This run uses the IHP SG13G2 PDK with a modified .lib file. The gates' delay, capacitance and power values were changed, so the results differ from those of the original IHP SG13G2. The other PDK files (.lef, .gds, wire RC) are unchanged.

==> src/rtl/operand_forward_unit.sv <==
// Operand forwarding for the ID/EX boundary: resolves each source against EX/MEM/WB,
// flags load-use stalls and registers the resolved operands with hold and perf counters.
module operand_forward_unit #(
  parameter int XLEN    = 32,
  parameter int RA_W    = 5,
  parameter int NUM_SRC = 2,
  parameter int FWD_WB  = 1,
  parameter int CNT_W   = 32
) (
  input  logic                    i_clk,
  input  logic                    i_reset,
  input  logic                    i_id_valid,
  input  logic [NUM_SRC*RA_W-1:0] i_id_rs_addr,
  input  logic [NUM_SRC*XLEN-1:0] i_id_rs_data,
  input  logic                    i_ex_valid,
  input  logic                    i_ex_we,
  input  logic                    i_ex_is_load,
  input  logic [RA_W-1:0]         i_ex_rd,
  input  logic [XLEN-1:0]         i_ex_result,
  input  logic                    i_mem_valid,
  input  logic                    i_mem_we,
  input  logic                    i_mem_is_load,
  input  logic [RA_W-1:0]         i_mem_rd,
  input  logic [XLEN-1:0]         i_mem_alu,
  input  logic [XLEN-1:0]         i_mem_rdata,
  input  logic                    i_mem_rdata_valid,
  input  logic                    i_wb_valid,
  input  logic                    i_wb_we,
  input  logic [RA_W-1:0]         i_wb_rd,
  input  logic [XLEN-1:0]         i_wb_data,
  input  logic                    i_advance,
  output logic [NUM_SRC*XLEN-1:0] o_op_data,
  output logic                    o_op_valid,
  output logic [NUM_SRC*2-1:0]    o_fwd_src,
  output logic                    o_stall,
  output logic [CNT_W-1:0]        o_stall_cnt,
  output logic [CNT_W-1:0]        o_fwd_cnt
);

  localparam logic [CNT_W-1:0] CntOne = 1;

  logic [NUM_SRC*XLEN-1:0] w_opData;
  logic [NUM_SRC*2-1:0]    w_fwdSel;
  logic [NUM_SRC-1:0]      w_opStall;
  logic                    w_stall;
  logic                    w_anyFwd;
  logic                    w_issueFwd;

  logic [NUM_SRC*XLEN-1:0] r_opData;
  logic                    r_opValid;
  logic [NUM_SRC*2-1:0]    r_fwdSrc;
  logic [CNT_W-1:0]        r_stallCnt;
  logic [CNT_W-1:0]        r_fwdCnt;

  // The priority chain makes a stalling EX/MEM producer shadow any older match below it.
  for (genvar g = 0; g < NUM_SRC; g++) begin : gOperand
    logic [RA_W-1:0] w_rs;
    logic            w_rsNonZero;
    logic            w_hitEx;
    logic            w_hitMem;
    logic            w_hitWb;
    logic [XLEN-1:0] w_memValue;

    assign w_rs        = i_id_rs_addr[g*RA_W +: RA_W];
    assign w_rsNonZero = (w_rs != '0);
    assign w_hitEx     = i_ex_valid & i_ex_we & (i_ex_rd == w_rs) & w_rsNonZero;
    assign w_hitMem    = i_mem_valid & i_mem_we & (i_mem_rd == w_rs) & w_rsNonZero;
    assign w_hitWb     = (FWD_WB != 0) & i_wb_valid & i_wb_we & (i_wb_rd == w_rs) & w_rsNonZero;
    assign w_memValue  = i_mem_is_load ? i_mem_rdata : i_mem_alu;

    assign w_fwdSel[g*2 +: 2] = w_hitEx  ? 2'd1 :
                                w_hitMem ? 2'd2 :
                                w_hitWb  ? 2'd3 : 2'd0;

    assign w_opData[g*XLEN +: XLEN] = w_hitEx  ? i_ex_result :
                                      w_hitMem ? w_memValue  :
                                      w_hitWb  ? i_wb_data   :
                                                 i_id_rs_data[g*XLEN +: XLEN];

    assign w_opStall[g] = w_hitEx ? i_ex_is_load
                                  : (w_hitMem & i_mem_is_load & ~i_mem_rdata_valid);
  end

  assign w_stall    = i_id_valid & (|w_opStall);
  assign w_anyFwd   = |w_fwdSel;
  assign w_issueFwd = i_advance & ~w_stall & i_id_valid & w_anyFwd;

  always_ff @(posedge i_clk) begin
    if (i_reset) begin
      r_opData   <= '0;
      r_opValid  <= 1'b0;
      r_fwdSrc   <= '0;
      r_stallCnt <= '0;
      r_fwdCnt   <= '0;
    end else begin
      if (i_advance) begin
        if (w_stall) begin
          r_opValid <= 1'b0;
          r_fwdSrc  <= '0;
        end else begin
          r_opData  <= w_opData;
          r_opValid <= i_id_valid;
          r_fwdSrc  <= w_fwdSel;
        end
      end
      if (w_stall && (r_stallCnt != '1)) begin
        r_stallCnt <= r_stallCnt + CntOne;
      end
      if (w_issueFwd && (r_fwdCnt != '1)) begin
        r_fwdCnt <= r_fwdCnt + CntOne;
      end
    end
  end

  assign o_op_data   = r_opData;
  assign o_op_valid  = r_opValid;
  assign o_fwd_src   = r_fwdSrc;
  assign o_stall     = w_stall;
  assign o_stall_cnt = r_stallCnt;
  assign o_fwd_cnt   = r_fwdCnt;

endmodule

==> config.mk <==
export PLATFORM = ihp-sg13g2
export DESIGN_NAME = operand_forward_unit
export DESIGN_NICKNAME = d
export VERILOG_FILES = /design/src/rtl/operand_forward_unit.sv
export SDC_FILE = /design/constraint.sdc
export NUM_CORES = 1
export LEC_CHECK = 0
export BUFFER_PORTS_ARGS = -buffer_cell sg13g2_buf_2
export CAP_MARGIN = 30
export CORE_ASPECT_RATIO = 1.1
export CORE_MARGIN = 20
export CORE_UTILIZATION = 54
export DETAILED_ROUTE_END_ITERATION = 10
export LIB_FILES = /design/modified/sg13g2_stdcell_typ_1p20V_25C.lib
export MAX_ROUTING_LAYER = Metal4
export PLACE_DENSITY = 0.91
export SETUP_SLACK_MARGIN = 0.2
export SYNTH_ARGS = -nofsm -noshare
export SYNTH_HDL_FRONTEND = slang
export SYNTH_SLANG_ARGS = --single-unit
==> constraint.sdc <==
create_clock -name i_clk -period 2.6 [get_ports i_clk]
set_input_delay 0.65 -clock i_clk [delete_from_list [all_inputs] [get_ports i_clk]]
set_output_delay 0.65 -clock i_clk [all_outputs]
set_load 0.05 [all_outputs]
==> ihp-sg13g2_excerpts/config.mk <==
# Some lines of ihp-sg13g2/config.mk
# The design's config.mk overrides what is set with ?=.
export DONT_USE_CELLS += \
sg13g2_lgcp_1 \
sg13g2_sighold \
sg13g2_slgcp_1 \
sg13g2_dfrbp_2
export IO_PLACER_V ?= Metal2
export IO_PLACER_H ?= Metal3
export MIN_ROUTING_LAYER    ?= Metal2
export MAX_ROUTING_LAYER    ?= Metal5
==> ihp-sg13g2_excerpts/tech.lef <==
# Some lines of ihp-sg13g2/lef/sg13g2_tech.lef
LAYER Metal1
  TYPE ROUTING ;
  DIRECTION HORIZONTAL ;
  PITCH 0.42 ;
  WIDTH 0.16 ;
END Metal1
LAYER Metal2
  TYPE ROUTING ;
  DIRECTION VERTICAL ;
  PITCH 0.48 ;
  WIDTH 0.20 ;
END Metal2
LAYER Metal3
  TYPE ROUTING ;
  DIRECTION HORIZONTAL ;
  PITCH 0.42 ;
  WIDTH 0.20 ;
END Metal3
LAYER Metal4
  TYPE ROUTING ;
  DIRECTION VERTICAL ;
  PITCH 0.48 ;
  WIDTH 0.20 ;
END Metal4
LAYER Metal5
  TYPE ROUTING ;
  DIRECTION HORIZONTAL ;
  PITCH 0.42 ;
  WIDTH 0.20 ;
END Metal5
# Some lines of ihp-sg13g2/lef/sg13g2_stdcell.lef
SITE CoreSite
  CLASS CORE ;
  SIZE 0.48 BY 3.78 ;
END CoreSite
==> ihp-sg13g2_excerpts/setRC.tcl <==
# Some lines of ihp-sg13g2/setRC.tcl
# kohm/um and pF/um, for estimates until the routed wires are extracted.
set_layer_rc -layer Metal2 -resistance 2.53519E-03 -capacitance 1.69121E-04
set_layer_rc -layer Metal3 -resistance 1.54329E-03 -capacitance 1.82832E-04
set_layer_rc -layer Metal4 -resistance 6.31424E-04 -capacitance 1.66454E-04
set_layer_rc -layer Metal5 -resistance 6.84051E-04 -capacitance 8.57431E-05
set_wire_rc -signal -resistance 2.07259E-03 -capacitance 1.73072E-04
set_wire_rc -clock -resistance 2.48603E-03 -capacitance 1.44812E-04
==> ihp-sg13g2_excerpts/modified/cells.lib <==
/* modified .lib: these are not the original PDK's values */
/* Excerpt of the modified library that the flow read. Cells: for some kinds of gate, the type with
   the most instances after synthesis (run 1). Some cells of the worst setup path after synthesis
   (run 1) are included. Delay tables are given for some arcs of that path, cut to the rows and
   columns near its slews and loads. Of an arc's conditions, only those that set its delay on the
   path are kept. The other tables are samples, cut to their first index points. Other cells,
   attributes and tables are omitted. */
/* /design/modified/sg13g2_stdcell_typ_1p20V_25C.lib (modified) */
library (sg13g2_stdcell_typ_1p20V_25C) {
  delay_model : table_lookup;
  capacitive_load_unit (1,pf);
  leakage_power_unit : "1pW";
  time_unit : "1ns";
  voltage_unit : "1V";
  nom_voltage : 1.2;
  power_lut_template (POWER_7x7ds1) {
    variable_1 : input_transition_time;
    variable_2 : total_output_net_capacitance;
  }
  lu_table_template (TIMING_DELAY_7x7ds1) {
    variable_1 : input_net_transition;
    variable_2 : total_output_net_capacitance;
  }
  power_lut_template (passive_POWER_7x1ds1) {
    variable_1 : input_transition_time;
  }
  cell (sg13g2_a21o_1) {
    area : 12.7008;
    pin (X) {
      direction : "output";
      function : "((A1*A2)+B1)";
      timing () {
        related_pin : "A1";
        timing_sense : positive_unate;
        timing_type : combinational;
        when : "!B1";
        cell_fall (TIMING_DELAY_7x7ds1) {
          index_1 ("0.0186, 0.0966");
          index_2 ("0.001, 0.0234, 0.039");
          values ( \
            "0.0920313, 0.15567, 0.191379", \
            "0.121914, 0.18623, 0.222115" \
          );
        }
      }
    }
    pin (A1) {
      direction : "input";
      capacitance : 0.00187513;
    }
    pin (A2) {
      direction : "input";
      capacitance : 0.00193706;
    }
    pin (B1) {
      direction : "input";
      capacitance : 0.00181582;
    }
  }
  cell (sg13g2_a21oi_1) {
    area : 9.072;
    cell_leakage_power : 74.41;
    pin (Y) {
      direction : "output";
      function : "!((A1*A2)+B1)";
    }
    pin (A1) {
      direction : "input";
      capacitance : 0.0020796;
    }
    pin (A2) {
      direction : "input";
      capacitance : 0.00210415;
    }
    pin (B1) {
      direction : "input";
      capacitance : 0.00198602;
    }
  }
  cell (sg13g2_and2_1) {
    area : 9.072;
    cell_leakage_power : 119.721;
    pin (X) {
      direction : "output";
      function : "(A*B)";
      timing () {
        related_pin : "A";
        timing_sense : positive_unate;
        timing_type : combinational;
        cell_rise (TIMING_DELAY_7x7ds1) {
          index_1 ("0.0186, 0.0966");
          index_2 ("0.001, 0.0234");
          values ( \
            "0.0510491, 0.104013", \
            "0.0758351, 0.129549" \
          );
        }
      }
    }
    pin (A) {
      direction : "input";
      capacitance : 0.00241543;
    }
    pin (B) {
      direction : "input";
      capacitance : 0.00240931;
    }
  }
  cell (sg13g2_buf_1) {
    area : 7.2576;
    cell_leakage_power : 54.0553;
    pin (X) {
      direction : "output";
      function : "A";
    }
    pin (A) {
      direction : "input";
      capacitance : 0.00215022;
    }
  }
  cell (sg13g2_buf_8) {
    area : 23.5872;
    pin (X) {
      direction : "output";
      function : "A";
      timing () {
        related_pin : "A";
        timing_sense : positive_unate;
        timing_type : combinational;
        cell_rise (TIMING_DELAY_7x7ds1) {
          index_1 ("0.0186, 0.0966");
          index_2 ("0.001, 0.1872");
          values ( \
            "0.0502834, 0.11584", \
            "0.0843107, 0.150926" \
          );
        }
      }
    }
    pin (A) {
      direction : "input";
      capacitance : 0.00813749;
    }
  }
  cell (sg13g2_dfrbpq_1) {
    area : 48.9888;
    cell_leakage_power : 336.941;
    pin (Q) {
      direction : "output";
      function : "IQ";
      timing () {
        related_pin : "CLK";
        timing_sense : non_unate;
        timing_type : rising_edge;
        cell_rise (TIMING_DELAY_7x7ds1) {
          index_1 ("0.0186, 0.0966");
          index_2 ("0.001, 0.0234, 0.039");
          values ( \
            "0.12036, 0.170598, 0.203951", \
            "0.14929, 0.199971, 0.233413" \
          );
        }
      }
    }
    pin (CLK) {
      direction : "input";
      capacitance : 0.00218805;
      internal_power () {
        rise_power (passive_POWER_7x1ds1) {
          index_1 ("0.0186, 0.0966");
          values ( \
            "0.00695948, 0.00671611" \
          );
        }
      }
    }
    pin (D) {
      direction : "input";
      capacitance : 0.0011215;
    }
    pin (RESET_B) {
      direction : "input";
      capacitance : 0.00401846;
    }
    ff (IQ,IQN) {
      clear : "RESET_B'";
      clocked_on : "CLK";
      next_state : "D";
    }
  }
  cell (sg13g2_inv_1) {
    area : 5.4432;
    cell_leakage_power : 34.6518;
    pin (Y) {
      direction : "output";
      function : "!(A)";
      timing () {
        related_pin : "A";
        timing_sense : negative_unate;
        timing_type : combinational;
        cell_rise (TIMING_DELAY_7x7ds1) {
          index_1 ("0.0186, 0.0966, 0.174");
          index_2 ("0.0234, 0.039, 0.0648, 0.108");
          values ( \
            "0.0653706, 0.0986655, 0.153627, 0.245557", \
            "0.0980818, 0.132703, 0.187842, 0.279855", \
            "0.123993, 0.162652, 0.220184, 0.312508" \
          );
        }
      }
    }
    pin (A) {
      direction : "input";
      capacitance : 0.00209324;
    }
  }
  cell (sg13g2_mux2_1) {
    area : 18.144;
    cell_leakage_power : 157.657;
    pin (X) {
      direction : "output";
      function : "(!S*A0)+(S*A1)";
      timing () {
        related_pin : "A0";
        timing_sense : positive_unate;
        timing_type : combinational;
        cell_rise (TIMING_DELAY_7x7ds1) {
          index_1 ("0.0186, 0.0966, 0.174");
          index_2 ("0.001, 0.0234, 0.039");
          values ( \
            "0.0528785, 0.100146, 0.129856", \
            "0.0766482, 0.124138, 0.153913", \
            "0.0928234, 0.140911, 0.170782" \
          );
        }
      }
      internal_power () {
        related_pin : "S";
        rise_power (POWER_7x7ds1) {
          index_1 ("0.0186, 0.0966, 0.174");
          index_2 ("0.001, 0.0234");
          values ( \
            "0.00635374, 0.00662016", \
            "0.0062898, 0.00654271", \
            "0.00626796, 0.00647131" \
          );
        }
      }
    }
    pin (A0) {
      direction : "input";
      capacitance : 0.00278055;
    }
    pin (A1) {
      direction : "input";
      capacitance : 0.00288461;
    }
    pin (S) {
      direction : "input";
      capacitance : 0.00505031;
    }
  }
  cell (sg13g2_nand2_2) {
    area : 10.8864;
    pin (Y) {
      direction : "output";
      function : "!(A*B)";
      timing () {
        related_pin : "B";
        timing_sense : negative_unate;
        timing_type : combinational;
        cell_fall (TIMING_DELAY_7x7ds1) {
          index_1 ("0.0186, 0.0966");
          index_2 ("0.001, 0.0468, 0.078");
          values ( \
            "0.0254902, 0.101221, 0.151755", \
            "0.0435902, 0.129316, 0.180394" \
          );
        }
      }
    }
    pin (A) {
      direction : "input";
      capacitance : 0.00436146;
    }
    pin (B) {
      direction : "input";
      capacitance : 0.00445624;
    }
  }
  cell (sg13g2_nand4_1) {
    area : 10.8864;
    cell_leakage_power : 71.426;
    pin (Y) {
      direction : "output";
      function : "!(A*B*C*D)";
    }
    pin (A) {
      direction : "input";
      capacitance : 0.0022394;
    }
    pin (B) {
      direction : "input";
      capacitance : 0.00234807;
    }
    pin (C) {
      direction : "input";
      capacitance : 0.00236267;
    }
    pin (D) {
      direction : "input";
      capacitance : 0.00233949;
    }
  }
  cell (sg13g2_nor2_1) {
    area : 7.2576;
    cell_leakage_power : 54.7295;
    pin (Y) {
      direction : "output";
      function : "!(A+B)";
      internal_power () {
        related_pin : "B";
        rise_power (POWER_7x7ds1) {
          index_1 ("0.0186, 0.0966, 0.174");
          index_2 ("0.001, 0.0234, 0.039");
          values ( \
            "0.00240467, 0.00285444, 0.00285714", \
            "0.00231487, 0.00258177, 0.00262", \
            "0.00248076, 0.00255796, 0.00257845" \
          );
        }
      }
    }
    pin (A) {
      direction : "input";
      capacitance : 0.00279743;
    }
    pin (B) {
      direction : "input";
      capacitance : 0.00268554;
    }
  }
  cell (sg13g2_nor4_2) {
    area : 21.7728;
    pin (Y) {
      direction : "output";
      function : "!(A+B+C+D)";
      timing () {
        related_pin : "A";
        timing_sense : negative_unate;
        timing_type : combinational;
        cell_rise (TIMING_DELAY_7x7ds1) {
          index_1 ("0.0186, 0.0966");
          index_2 ("0.001, 0.0468");
          values ( \
            "0.0956354, 0.332058", \
            "0.117528, 0.354423" \
          );
        }
      }
    }
    pin (A) {
      direction : "input";
      capacitance : 0.00529817;
    }
    pin (B) {
      direction : "input";
      capacitance : 0.00525979;
    }
    pin (C) {
      direction : "input";
      capacitance : 0.0052183;
    }
    pin (D) {
      direction : "input";
      capacitance : 0.00509125;
    }
  }
  cell (sg13g2_o21ai_1) {
    area : 9.072;
    cell_leakage_power : 110.177;
    pin (Y) {
      direction : "output";
      function : "!((A1+A2)*B1)";
      timing () {
        related_pin : "B1";
        timing_sense : negative_unate;
        timing_type : combinational;
        when : "(!A1 * A2)";
        cell_rise (TIMING_DELAY_7x7ds1) {
          index_1 ("0.0186, 0.0966");
          index_2 ("0.001, 0.0234, 0.039");
          values ( \
            "0.0183479, 0.0727041, 0.109306", \
            "0.0349944, 0.103079, 0.140477" \
          );
        }
      }
    }
    pin (A1) {
      direction : "input";
      capacitance : 0.00252866;
    }
    pin (A2) {
      direction : "input";
      capacitance : 0.00250545;
    }
    pin (B1) {
      direction : "input";
      capacitance : 0.00240722;
    }
  }
  cell (sg13g2_or3_1) {
    area : 12.7008;
    cell_leakage_power : 119.485;
    pin (X) {
      direction : "output";
      function : "(A+B+C)";
      timing () {
        related_pin : "A";
        timing_sense : positive_unate;
        timing_type : combinational;
        cell_rise (TIMING_DELAY_7x7ds1) {
          index_1 ("0.0186, 0.0966");
          index_2 ("0.001, 0.0234");
          values ( \
            "0.0613286, 0.125587", \
            "0.10017, 0.164803" \
          );
        }
      }
    }
    pin (A) {
      direction : "input";
      capacitance : 0.00228292;
    }
    pin (B) {
      direction : "input";
      capacitance : 0.00222431;
    }
    pin (C) {
      direction : "input";
      capacitance : 0.00211471;
    }
  }
  cell (sg13g2_tiehi) {
    area : 7.2576;
    cell_leakage_power : 56.3241;
    pin (L_HI) {
      direction : "output";
      function : "1";
    }
  }
  cell (sg13g2_xnor2_1) {
    area : 14.5152;
    cell_leakage_power : 198.662;
    pin (Y) {
      direction : "output";
      function : "!(A^B)";
    }
    pin (A) {
      direction : "input";
      capacitance : 0.00449743;
    }
    pin (B) {
      direction : "input";
      capacitance : 0.00407065;
    }
  }
  cell (sg13g2_xor2_1) {
    area : 14.5152;
    pin (X) {
      direction : "output";
      function : "(A^B)";
      timing () {
        related_pin : "A";
        timing_sense : positive_unate;
        timing_type : combinational;
        when : "!B";
        cell_fall (TIMING_DELAY_7x7ds1) {
          index_1 ("0.0186, 0.0966");
          index_2 ("0.001, 0.0234, 0.039");
          values ( \
            "0.0762615, 0.129795, 0.160605", \
            "0.101426, 0.155842, 0.186806" \
          );
        }
      }
    }
    pin (A) {
      direction : "input";
      capacitance : 0.00459622;
    }
    pin (B) {
      direction : "input";
      capacitance : 0.00410849;
    }
  }
}
(results with the modified .lib)
=== Use of the excerpt's cells after synthesis (run 1) ===
{| class="wikitable"
|+ Instances and area
! cell !! number !! area (µm²)
|-
| mux2_1 || 226 || 4100.5
|-
| nor2_1 || 189 || 1371.7
|-
| dfrbpq_1 || 133 || 6515.5
|-
| buf_1 || 50 || 362.9
|-
| xnor2_1 || 40 || 580.6
|-
| xor2_1 || 40 || 580.6
|-
| nand4_1 || 37 || 402.8
|-
| inv_1 || 19 || 103.4
|-
| a21oi_1 || 17 || 154.2
|-
| and2_1 || 17 || 154.2
|-
| o21ai_1 || 15 || 136.1
|-
| or3_1 || 10 || 127.0
|-
| buf_8 || 3 || 70.8
|-
| a21o_1 || 3 || 38.1
|-
| nor4_2 || 2 || 43.5
|-
| nand2_2 || 1 || 10.9
|-
| tiehi || 1 || 7.3
|-
| other types (16) || 208 || 2017.5
|-
| all cells || 1011 || 16777.7
|}

=== Slew, load and delay along the worst setup path after synthesis (run 1) ===
OpenSTA, ideal clock, no wires.

* Path kind: input port to output port
* Input arrival: 0.6500 ns

{| class="wikitable"
|+ Arcs
! cell !! timing arc !! edge in and out !! slew at the input (ns) !! fanout !! load capacitance (pF) !! arc delay (ns)
|-
| xor2_1 || A -> X || fall -> fall || 0.0000 || 1 || 0.0054 || 0.0806
|-
| nor4_2 || A -> Y || fall -> rise || 0.0433 || 1 || 0.0024 || 0.1100
|-
| nand4_1 || D -> Y || rise -> fall || 0.0735 || 1 || 0.0024 || 0.0857
|-
| buf_2 || A -> X || fall -> fall || 0.0524 || 10 || 0.0297 || 0.1041
|-
| a21o_1 || A1 -> X || fall -> fall || 0.0521 || 1 || 0.0023 || 0.1087
|-
| o21ai_1 || B1 -> Y || fall -> rise || 0.0257 || 1 || 0.0037 || 0.0265
|-
| buf_4 || A -> X || rise -> rise || 0.0539 || 10 || 0.0302 || 0.1024
|-
| buf_8 || A -> X || rise -> rise || 0.0432 || 10 || 0.0291 || 0.0710
|-
| nand2_2 || B -> Y || rise -> fall || 0.0261 || 6 || 0.0133 || 0.0479
|-
| inv_1 || A -> Y || fall -> rise || 0.0490 || 3 || 0.0547 || 0.1454
|}

* Arrival: 1.5323 ns
* Data required time: 1.9500 ns
* Path slack: 0.4177 ns

(results with the modified .lib)
==> reports/summary.txt, run 1 <==
Clock Path Buffers = 3
Synth top area share = 0.388
DRT iter0 DRCs = 609
# hold bufs at CTS = 0
Seq/Total Area, Yosys = 0.388
Library cells used by synthesis = 33
# DRC = 0
Max cap viols = 0
Synth Instances = 1011
Hold WC Path Type = flip-flop to flip-flop
Xor/xnor share of the synthesized area = 0.0692
Pre-CTS WS = 0.0884 ns
Placer Congestion = 0.691
WS Path Type = input port to output port
Syn. warnings = 1
Power Dens Cells = 201 nW/um^2
First-pass DRT Iterations = 4
Max-fanout violation count = 1
Worst slew pin tran = 0.453 ns
DRT Wirelength = 50100 um
Clk root buf = buf_8
Max-slew headroom = 0.819
Main combinational cell family by area after synthesis = multiplexers
Unrepaired setup endpoints after global routing = false
Max VDD drop = 3.45 mV
Htree depth = 5
Ranking of synthesized cells by area = dfrbpq_1 39%, mux2_1 24%, nor2_1 8.2%
Vias in the first global route = 9501
CTS tree = done
GRT Overall Usage = 0.193
First-pass GRT wire length = 73500 um
Via Count = 9607
Simple-gate share of the synthesized area = 0.226
Via density = 6.05
Buffers on Ports = 363
Cells after DPL = 1531
Initial antenna violation count = 0
Inserted Diodes = 0
HPWL Detailed = 41300 um
Core Util, Final = 0.746
FMAX = 436 MHz
Grt total ovfl = 0
Largest net degree at the start of global routing = 17
Setup Fix Bufs, Post-CTS = 0
Max-slew violations = 0
Num ports = 364
Failing checks = max-fanout violations
Post-synthesis compound-gate area fraction = 0.0226
Worst hold slack = 0.239 ns
N_taps = 0
Layout cell share with drive strength beyond 1 = 0.267
Final Hold Fails = 0
Final Cycle Share = 0.882
Syn avg cell area = 16.6 sq um
Die width = 208 um
Req. time, crit path = 1.95 ns
Total CTS buffers = 49
Min Tclk post-route = 2.29 ns
Final net count = 1814
Routed WL per cell = 31.6 um
DIE HEIGHT = 225 um
Setup TNS Final = 0 ns
Post-route ant nets = 0
Layout area overhead = 35.2%
Core ar. = 30400 sq um
Setup Skew = 0.00523 ns
Setup Viol. Count Final = 0
Top FF cell, synth = dfrbpq_1
Post-layout worst setup margin = 0.307 ns
CTS sink cnt = 133
Count leader, synth = mux2_1
Synth Cell Area = 16800 sq um
Top cells by count, synth = 226 x mux2_1, 189 x nor2_1, 133 x dfrbpq_1
Synthesis-stage register bit count = 133
LEAKAGE = 529 nW
Initial Utilization = 0.552
Die area = 46800 sq um
Rows = 48
Clk Latency, worst-skew pair = 0.32 ns
Worst Path Arrival = 1.64 ns
Worst setup SP type = input port
CTS resizes = 0
Critical path peak fanout = 5
Clk pin slew, worst setup/hold paths = 0.02 ns
Worst Setup End Kind = output port
Status = finished with violations
Layout Cells excl Fill = 1587
Post-synthesis mux area share = 0.244
Area leader, netlist = dfrbpq_1
where the power goes:
group	internal (mW)	switching [mW]
clock	1.42	0.698
sequential	1.80	0.0246
combinational	0.240	0.392
total	3.45	1.11
layer usage:
layer / wire length, um / vias to the layer above / global-route usage
Metal1: - / 4646 / -
Metal2: 26700 / 4529 / 0.373
Metal3: 20100 / 432 / 0.193
Metal4: 3320 / 0 / 0.0133
Metal5: 0 / - / -
cell usage in the layout, fill, tap and decap left out:
cell type / synthesis / layout
nor2b_1: 4 / 4
buf_2: 26 / 367
a21oi_1: 17 / 17
mux2_1: 226 / 226
a22oi_1: 2 / 2
nand2_2: 1 / 1
or2_1: 2 / 2
nand2b_1: 4 / 4
nand4_1: 37 / 37
nor4_2: 2 / 2
buf_1: 50 / 108
nand3_1: 26 / 26
buf_8: 3 / 35
xor2_1: 40 / 40
inv_1: 19 / 19
o21ai_1: 15 / 15
or4_1: 2 / 2
nor2b_2: 1 / 1
a21o_1: 3 / 3
a21oi_2: 2 / 2
and4_1: 10 / 10
or3_1: 10 / 10
nand3b_1: 2 / 2
and2_1: 17 / 17
nor2_1: 189 / 189
dfrbpq_1: 133 / 133
tiehi: 1 / 133
and3_1: 5 / 5
nor4_1: 25 / 25
nor3_1: 72 / 72
buf_16: 0 / 16
xnor2_1: 40 / 40
nand2_1: 22 / 22
final cells by class:
cell class | count | area, sq um
Fill cell | 1296 | 7710
Clock buffer | 54 | 1540
Tie cell | 133 | 965
Multi-Input combinational cell | 776 | 9440
Sequential cell | 133 | 6520
Timing Repair Buffer | 472 | 4120
Inverter | 19 | 103
state kept, by name, summed over array words and instances (netlist names):
name	flops
o_op_data	64
o_fwd_cnt	32
o_stall_cnt	32
o_fwd_src	4
o_op_valid	1
metrics by stage:
stage          area [sq um]  total power [mW]
3_5_place_dp          21100              2.44
4_1_cts               22700              4.56
6_report              22700              4.57
3_3_place_gp          21100              2.42
5_1_grt               22700              4.74
2_1_floorplan         17700              2.19
critical path, cell delays in order:
cell,delay (ns)
buf_2,0.08
nor4_2,0.13
nor2b_2,0.14
or3_1,0.15
a22oi_1,0.09
o21ai_1,0.14
nand2_2,0.07
inv_1,0.06
buf_2,0.14
path summary, 6_finish.rpt:
| kind | start | to | slack (ns) | cells after the start |
|---|---|---|---|---|
| setup / recovery | i_id_rs_addr[4] | o_stall | 0.31 | 9 |
| hold / removal | o_op_data[59] | o_op_data[59] | 0.24 | 2 |
| setup reg to reg | o_fwd_cnt[1] | o_fwd_cnt[17] | 1.20 | 9 |
| hold reg to reg | o_op_data[59] | o_op_data[59] | 0.24 | 2 |
cell families (layout without fill, tap and decap cells):
family / Yosys count / count (layout)
and+or+nand+nor: 431 / 431
muxes: 226 / 226
DFF: 133 / 133
buffers and inverters: 101 / 545
xor gates and xnor gates: 80 / 80
AOI/OAI and AO/OA: 39 / 39
other: 1 / 133
No activity file was read; power rests on OpenSTA's default activity.
==> run 2, diff against run 1 <==
--- a/config.mk
+++ b/config.mk
@@ -9,11 +9,11 @@
 export CAP_MARGIN = 30
 export CORE_ASPECT_RATIO = 1.1
 export CORE_MARGIN = 20
-export CORE_UTILIZATION = 54
+export CORE_UTILIZATION = 45
 export DETAILED_ROUTE_END_ITERATION = 10
 export LIB_FILES = /design/modified/sg13g2_stdcell_typ_1p20V_25C.lib
 export MAX_ROUTING_LAYER = Metal4
-export PLACE_DENSITY = 0.91
+export PLACE_DENSITY = 0.78
 export SETUP_SLACK_MARGIN = 0.2
 export SYNTH_ARGS = -nofsm -noshare
 export SYNTH_HDL_FRONTEND = slang
(results with the modified .lib)
==> reports/summary.txt, run 2 (synthesized netlist as in run 1, its figures left out) <==
Die width = 224 um (+7.7%)
GRT Overall Usage = 0.164 (-0.0287)
Layout area overhead = 35.2% (about the same)
Worst setup SP type = input port
DIE HEIGHT = 243 um (+7.8%)
Req. time, crit path = 1.95 ns (about the same)
DRT iter0 DRCs = 628 (+3.1%)
Post-route ant nets = 0 (unchanged)
Initial Utilization = 0.464 (-0.0877)
Max cap viols = 0 (unchanged)
Worst Path Arrival = 1.66 ns (+0.02 ns)
Max-fanout violation count = 1 (unchanged)
CTS resizes = 0 (unchanged)
Worst slew pin tran = 0.549 ns (+0.0958 ns)
Min-delay src = o_op_data[27]
First-pass DRT Iterations = 5 (+1)
Power Dens Cells = 201 nW/um^2 (-0.34%)
Inserted Diodes = 0 (unchanged)
Via density = 5.80 (-4.1%)
Initial antenna violation count = 0 (unchanged)
Placer Congestion = 0.810 (+17%)
Setup Skew = 0.0113 ns (+0.00608 ns)
Worst Setup End Kind = output port
WS Path Type = input port to output port
Commonest non-fill, non-tap cell in the layout = buf_2
CP Capture Point = o_stall
Failing checks = max-fanout violations
Total CTS buffers = 49 (unchanged)
Layout cell share with drive strength beyond 1 = 0.271 (+0.00412)
Hold WC Path Type = flip-flop to flip-flop
Rows = 52 (+8.3%)
Clk root buf = buf_8
CP startpoint = i_id_rs_addr[3]
Core Util, Final = 0.628 (-0.119)
Most frequent cells in the layout = 372 x buf_2, 226 x mux2_1, 189 x nor2_1
Clk Latency, worst-skew pair = 0.32 ns (about the same)
First-pass GRT wire length = 72100 um (-2.0%)
RR Startpoint = o_fwd_cnt[11]
Critical path peak fanout = 6 (+1)
Final net count = 1812 (-0.11%)
R2R Path End = o_fwd_cnt[5]
Final Cycle Share = 0.889 (+0.00759)
Max-slew headroom = 0.781 (-0.0382)
FMAX = 432 MHz (-0.85%)
Max-slew violations = 0 (unchanged)
Clk pin slew, worst setup/hold paths = 0.02 ns (about the same)
Die area = 54300 sq um (+16%)
LEAKAGE = 854 nW (+61%)
Total Power = 4.55 mW (-0.38%)
Largest register FFs = 64 (unchanged)
Final Hold Fails = 0 (unchanged)
Grt total ovfl = 0 (unchanged)
Clock Path Buffers = 3 (unchanged)
HPWL Detailed = 41400 um (+0.16%)
Min Tclk post-route = 2.31 ns (+0.0197 ns)
DRT Wirelength = 49000 um (-2.3%)
Largest net degree at the start of global routing = 17 (unchanged)
Buffers on Ports = 363 (unchanged)
CTS tree = done
Routed WL per cell = 30.9 um (-2.1%)
Worst reg-to-reg path cell count = 10 (+1)
N_taps = 0 (unchanged)
Setup Viol. Count Final = 0 (unchanged)
Unrepaired setup endpoints after global routing = false
Setup Fix Bufs, Post-CTS = 0 (unchanged)
Via Count = 9197 (-4.3%)
# DRC = 0 (unchanged)
Htree depth = 5 (unchanged)
CTS sink cnt = 133 (unchanged)
Vias in the first global route = 9464 (-0.39%)
Setup TNS Final = 0 ns (unchanged)
Core ar. = 36100 sq um (+19%)
# hold bufs at CTS = 0 (unchanged)
Num ports = 364 (unchanged)
Max VDD drop = 3.32 mV (-3.7%)
R2R Setup Slk = 1.24 ns (+0.04 ns)
Status = finished with violations
run 2: cell types whose count changed in the layout (fill, tap and decap cells not counted):
cell	before	now
buf_2	367	372
buf_4	0	2
buf_8	35	34
buf_1	108	100
run 2: final cells by class:
class | count | area (sq um)
inverters | 19 | 103
clock buffers | 54 | 1540
multi-input cells | 776 | 9440
flip-flops and latches | 133 | 6520
tie cells | 133 | 965
repair buffers | 470 | 4120
fillers | 1860 | 13500
run 2: worst min-delay path by stage:
stage / end / slack (ns) / cells past startpoint
floorplan: o_stall_cnt[31] / 0.32 / 2
global placement: o_stall_cnt[31] / 0.23 / 2
detailed placement: o_stall_cnt[31] / 0.23 / 2
CTS: o_op_data[27] / 0.24 / 2
global route: o_op_data[27] / 0.24 / 2
finish: o_op_data[27] / 0.24 / 2
run 2: metal layers:
layer / up-vias / part of all wire / wire length, um / track usage
Metal5: - / 0 / 0 / -
Metal4: 0 / 0.056 / 2740 / 0.0107
Metal3: 299 / 0.41 / 19900 / 0.169
Metal2: 4252 / 0.54 / 26300 / 0.312
Metal1: 4646 / - / - / -
run 2: critical path, cell delays in order:
cell and delay, ns:
buf_2 0.08, xnor2_1 0.09, nand4_1 0.13, or3_1 0.20, a21o_1 0.13, o21ai_1 0.07
nand2_2 0.11, inv_1 0.06, buf_2 0.14
run 2: report_power, final:
part           switching, mW  internal, mW
registers             0.0240          1.80
clock network          0.690          1.42
logic                  0.383         0.240
total                   1.10          3.45
run 2: through the flow:
| stage | cell area (sq um) | hold slack (ns) | setup slack (ns) | std cells |
|---|---|---|---|---|
| 2_1_floorplan | 17700 | 0.320 | 0.418 | 1143 |
| 3_3_place_gp | 21100 | 0.227 | 0.275 | 1530 |
| 3_5_place_dp | 21100 | 0.229 | 0.231 | 1530 |
| 4_1_cts | 22700 | 0.238 | 0.287 | 1584 |
| 5_1_grt | 22700 | 0.243 | 0.202 | 1585 |
| 6_report | 22700 | 0.236 | 0.287 | 1585 |
